<file path="src/rtl/fns_enc_serial_23_pkg.sv">
// Shared constants for the 23-wire FNS link: operand width, legal-range limit,
// encoder state encodings and the Fibonacci weight table.
package fns_enc_serial_23_pkg;

  localparam int IBLEN23   = 17;
  localparam int CODELEN23 = 23;

  localparam logic [IBLEN23-1:0] FNS_LIMIT23 = 17'd75025;

  typedef enum logic [1:0] {
    ST_IDLE = 2'd0,
    ST_CALC = 2'd1,
    ST_DONE = 2'd2
  } fnsState_t;

  // Weight of code bit idx, i.e. FNS(idx+1); zero beyond the top bit.
  function automatic logic [IBLEN23-1:0] fnsWeight(input logic [4:0] idx);
    logic [IBLEN23-1:0] w;
    case (idx)
      5'd0:  w = 17'd1;
      5'd1:  w = 17'd2;
      5'd2:  w = 17'd3;
      5'd3:  w = 17'd5;
      5'd4:  w = 17'd8;
      5'd5:  w = 17'd13;
      5'd6:  w = 17'd21;
      5'd7:  w = 17'd34;
      5'd8:  w = 17'd55;
      5'd9:  w = 17'd89;
      5'd10: w = 17'd144;
      5'd11: w = 17'd233;
      5'd12: w = 17'd377;
      5'd13: w = 17'd610;
      5'd14: w = 17'd987;
      5'd15: w = 17'd1597;
      5'd16: w = 17'd2584;
      5'd17: w = 17'd4181;
      5'd18: w = 17'd6765;
      5'd19: w = 17'd10946;
      5'd20: w = 17'd17711;
      5'd21: w = 17'd28657;
      5'd22: w = 17'd46368;
      default: w = '0;
    endcase
    return w;
  endfunction

endpackage

</file>
<file path="src/rtl/fns_weight_rom_23.sv">
// Combinational weight lookup: bit index -> FNS(idx+1), zero for idx > 22.
module fns_weight_rom_23
  import fns_enc_serial_23_pkg::*;
(
  input  logic [4:0]         i_idx,
  output logic [IBLEN23-1:0] o_weight
);

  assign o_weight = fnsWeight(i_idx);

endmodule

</file>
<file path="src/rtl/fns_enc_serial_23.sv">
// Serial Zeckendorf encoder: one FNS code bit per cycle, MSB first, with
// valid/ready handshakes on both sides and a single word in flight.
module fns_enc_serial_23
  import fns_enc_serial_23_pkg::*;
(
  input  logic                 clk,
  input  logic                 rst_n,
  input  logic [IBLEN23-1:0]   datain,
  input  logic                 in_valid,
  output logic                 in_ready,
  output logic [CODELEN23-1:0] codeout,
  output logic                 out_valid,
  input  logic                 out_ready,
  output logic                 err
);

  fnsState_t            r_state;
  fnsState_t            w_nextState;
  logic [4:0]           r_idx;
  logic [IBLEN23-1:0]   r_rem;
  logic [CODELEN23-1:0] r_code;
  logic                 r_err;
  logic                 r_bad;
  logic [IBLEN23-1:0]   w_weight;
  logic                 w_take;

  fns_weight_rom_23 u_rom (
    .i_idx    (r_idx),
    .o_weight (w_weight)
  );

  assign w_take = (r_rem >= w_weight);

  always_ff @(posedge clk or negedge rst_n) begin
    if (!rst_n) begin
      r_state <= ST_IDLE;
    end else begin
      r_state <= w_nextState;
    end
  end

  always_comb begin
    w_nextState = r_state;
    case (r_state)
      ST_IDLE: if (in_valid)     w_nextState = ST_CALC;
      ST_CALC: if (r_idx == 5'd0) w_nextState = ST_DONE;
      ST_DONE: if (out_ready)    w_nextState = ST_IDLE;
      default:                   w_nextState = ST_IDLE;
    endcase
  end

  // An out-of-range word runs one dummy step on a zero remainder so its
  // result appears one cycle after accept with an all-zero code.
  always_ff @(posedge clk or negedge rst_n) begin
    if (!rst_n) begin
      r_idx  <= '0;
      r_rem  <= '0;
      r_code <= '0;
      r_err  <= 1'b0;
      r_bad  <= 1'b0;
    end else begin
      case (r_state)
        ST_IDLE: begin
          if (in_valid) begin
            r_code <= '0;
            if (datain < FNS_LIMIT23) begin
              r_rem <= datain;
              r_idx <= 5'd22;
              r_bad <= 1'b0;
            end else begin
              r_rem <= '0;
              r_idx <= 5'd0;
              r_bad <= 1'b1;
            end
          end
        end
        ST_CALC: begin
          r_code <= r_code | ({{(CODELEN23-1){1'b0}}, w_take} << r_idx);
          if (w_take) r_rem <= r_rem - w_weight;
          if (r_idx == 5'd0) r_err <= r_bad;
          else               r_idx <= r_idx - 5'd1;
        end
        ST_DONE: begin
          if (out_ready) r_err <= 1'b0;
        end
        default: ;
      endcase
    end
  end

  assign in_ready  = (r_state == ST_IDLE);
  assign out_valid = (r_state == ST_DONE);
  assign codeout   = r_code;
  assign err       = r_err;

endmodule

</file>
<file path="config.mk">
export PLATFORM = asap7
export DESIGN_NAME = fns_enc_serial_23
export DESIGN_NICKNAME = d
export VERILOG_FILES = /design/src/rtl/fns_enc_serial_23_pkg.sv /design/src/rtl/fns_weight_rom_23.sv /design/src/rtl/fns_enc_serial_23.sv
export SDC_FILE = /design/constraint.sdc
export NUM_CORES = 1
export LEC_CHECK = 0
export ABC_CLOCK_PERIOD_IN_PS = 1037
export BUFFER_PORTS_ARGS = -buffer_cell BUFx2_ASAP7_75t_R
export CORE_UTILIZATION = 40
export CORNER = TC
export DETAILED_ROUTE_END_ITERATION = 12
export HOLD_SLACK_MARGIN = 12.0
export MAX_ROUTING_LAYER = M5
export RECOVER_POWER = 50
export SLEW_MARGIN = 0
export SYNTH_ARGS = -nofsm -noshare
export SYNTH_HDL_FRONTEND = slang
export SYNTH_SLANG_ARGS = --single-unit
</file>
<file path="constraint.sdc">
# times in ps, capacitances in fF
create_clock -name clk -period 1037 [get_ports clk]
set_clock_uncertainty 15 [all_clocks]
set_input_delay 207.4 -clock clk [delete_from_list [all_inputs] [get_ports clk]]
set_output_delay 207.4 -clock clk [all_outputs]
set_load 3 [all_outputs]
</file>
==> impl_metrics.toml <==
[run_status]
outcome = "finished, final reports clean"

[timing]
hold_viol = 0
max_freq_mhz = 1248
setup_tns_ps = 0
rsz0062_at_grt = "false"
finalCritPeriodShare_pct = 77.28
final_max_slew_viol_count = 0
holdWs_ps = 40.97
setup_viol = 0
slew_headroom_pct = 18.88
worst_pin_slew_ps = 259.6
min_period_ps = 801.4
layout_setup_ws_ps = 235.6

[global_route]
grt_max_degree = 50
grt_overflow = 0
grt_pass1_vias = 4422
grt_pass1_wl_mm = 2.348
track_usage_pct = 11.29

[logic_synthesis]
synth_cell_types = 44
postSynthAreaPerCell_um2 = 0.1296
netlist_area_um2 = 62.08
synth-seq-area-share_pct = 29.92
synth_seq_cells = 49
ys_warn_count = 1
syn_inst = 479

[flow_run]
maxCapViolCount = 0

[placed_design]
port_buffers = 46
hpwl_mm = 1.064
pre_cts_ws_ps = 249.3
gp_congestion = 0.6399

[cts]
cts_tree = "done"
clockRootBuffer = "BUFx4"
post-cts-setup-buffer-count = 0
cts.sinks = 49
cts_resized = 0
insertion_delay_ps = 60
clk_pin_slew_ps = 29
cts_made_buffers = 5
cts_buffer_depth = 2
ctsHoldBuffers = 0
htree_num_levels = 2

[cells_and_area]
utilization_pct = 45.10
drive_gt1_share_pct = 35.34
layout.nets = 570
syn_to_final_growth_pct = 9.628
diodes = 0

[min_path]
hp-class = "reg -> reg"

[die]
core_um2 = 150.9
initial_core_util_pct = 41.14
die_x_um = 14.46
io_pins = 47
rows = 45
dieArea_um2 = 209.0
fp.dieH_um = 14.46

[detailed_routing]
wl_per_cell_um = 2.282
finalWirelength_mm = 1.458
via_per_inst = 7.668
drc = 0
antenna_left = 0
drt-initial-drc-count = 194
dr_total_vias = 4900
drtPass1Iterations = 6

[setup_path]
cp-end-kind = "flop"
startpoint_type = "flop"
cp_data_required_time_ps = 1065
arrival_ps = 829
path_class = "reg -> reg"
path_max_fanout = 30
[critical path, stage by stage (launching register included)]
cell and delay [ps]:
DFFASRHQNx1 170, INVx2 81, AND2x2 45, OR3x1 28, AO32x1 37, INVx1 17
FAx1 29, OR2x2 33, MAJx2 33, AOI211x1 24, OA211x2 35, AO21x2 30
AOI211x1 19, BUFx3 41, OAI21x1 85, AO32x1 45
[flip-flops by register name, indices dropped and copies added (netlist names)]
name,flops
r_state,2
err,1
codeout,23
r_bad,1
r_idx,5
r_rem,17
[stage by stage]
stage / std cells / area [um^2]
finish: 639 / 68.06
global route: 639 / 68.06
CTS: 639 / 68.06
detailed placement: 631 / 67.30
global placement: 631 / 67.30
floorplan: 527 / 64.18
[routing by layer]
metal  vias up  global-route usage (%)  wire, um
M7           -                       -         0
M6           0                       -         0
M5           0                   1.945        37
M4          45                   1.773       110
M3         293                   17.68       733
M2        2739                   20.64       577
M1        1823                       -         -
[synthesized netlist by cell type, drive strengths merged]
| master | number | share of area, % |
|---|---|---|
| AOI22 | 4 | 0.94 |
| XOR2 | 8 | 2.1 |
| XNOR2 | 18 | 4.7 |
| TIEHI | 1 | 0.070 |
| OA21 | 20 | 3.3 |
| OAI22 | 8 | 1.9 |
| AND4 | 4 | 0.66 |
| NOR3 | 1 | 0.26 |
| OA31 | 2 | 0.70 |
| AO32 | 31 | 5.8 |
| OR5 | 5 | 0.94 |
| OR4 | 8 | 1.3 |
| AND5 | 3 | 0.56 |
| AOI211 | 4 | 1.1 |
| OA211 | 23 | 4.3 |
| AOI21 | 18 | 3.4 |
| NOR2 | 11 | 1.7 |
| INV | 52 | 3.7 |
| NAND2 | 18 | 2.6 |
| AND3 | 27 | 3.8 |
| OAI21 | 6 | 1.1 |
| AO22 | 3 | 0.63 |
| MAJ | 9 | 1.9 |
| OA22 | 1 | 0.23 |
| AO221 | 3 | 0.73 |
| AND2 | 28 | 3.9 |
| AOI221 | 1 | 0.33 |
| DFFASRHQN | 49 | 30 |
| OR3 | 15 | 2.1 |
| BUF | 35 | 5.0 |
| OR2 | 17 | 2.4 |
| AO21 | 39 | 5.5 |
| NAND3 | 4 | 1.2 |
| AO222 | 1 | 0.28 |
| FA | 1 | 0.33 |
| OA221 | 1 | 0.38 |
[layout make-up]
| cell class | instances | area, um^2 |
|---|---|---|
| Tap cell | 90 | 2.624 |
| Timing Repair Buffer | 49 | 3.616 |
| Inverter | 52 | 2.318 |
| Fill cell | 782 | 82.84 |
| Clock buffer | 6 | 0.5832 |
| Multi-Input combinational cell | 342 | 38.02 |
| Tie cell | 49 | 2.143 |
| Clock inverter | 2 | 0.1750 |
| Sequential cell | 49 | 18.57 |
[final timing paths]
kind	to	slack, ps	cells past startpoint	startpoint
max reg2reg	r_rem[0]	236	15	r_idx[0]
min	codeout[9]	41	1	codeout[9]
max	r_rem[0]	236	15	r_idx[0]
min reg2reg	codeout[9]	41	1	codeout[9]
max in group asynchronous	codeout[20]	783	1	rst_n
min in group asynchronous	r_rem[2]	154	1	rst_n
[kinds of logic after synthesis]
group                      count (synthesis)  synth area share (%)
DFF                                       49                 29.92
xor gates and xnor gates                  26                 6.717
and+or+nand+nor                          141                 21.61
other                                      1               0.07046
buffers and inverters                     87                 8.760
AOI/OAI and AO/OA                        165                 30.70
adders and majority gates                 10                 2.231
[cell usage in the layout, fill, tap and decap left out, types with 3 or more instances in the layout]
cell type and instances:
XOR2x2 8, AO22x1 3, BUFx4 5, AOI21x1 18
AOI22x1 4, OAI21x1 6, OR3x1 15, AO21x1 38
OA21x2 20, INVx1 49, NAND2x1 17, AOI211x1 4
DFFASRHQNx1 49, OA211x2 23, AND4x1 4, AND2x2 28
BUFx3 3, BUFx2 47, XNOR2x2 18, TIEHIx1 49
OR2x2 17, NOR2x1 9, AND5x1 3, AO32x1 31
OAI22x1 8, NAND3x1 3, OR5x1 5, AND3x1 27
INVx2 3, MAJx2 9, OR4x1 8
Power is not shown: default switching activity piles up to over one toggle a cycle in this logic, so the estimate is an artifact.
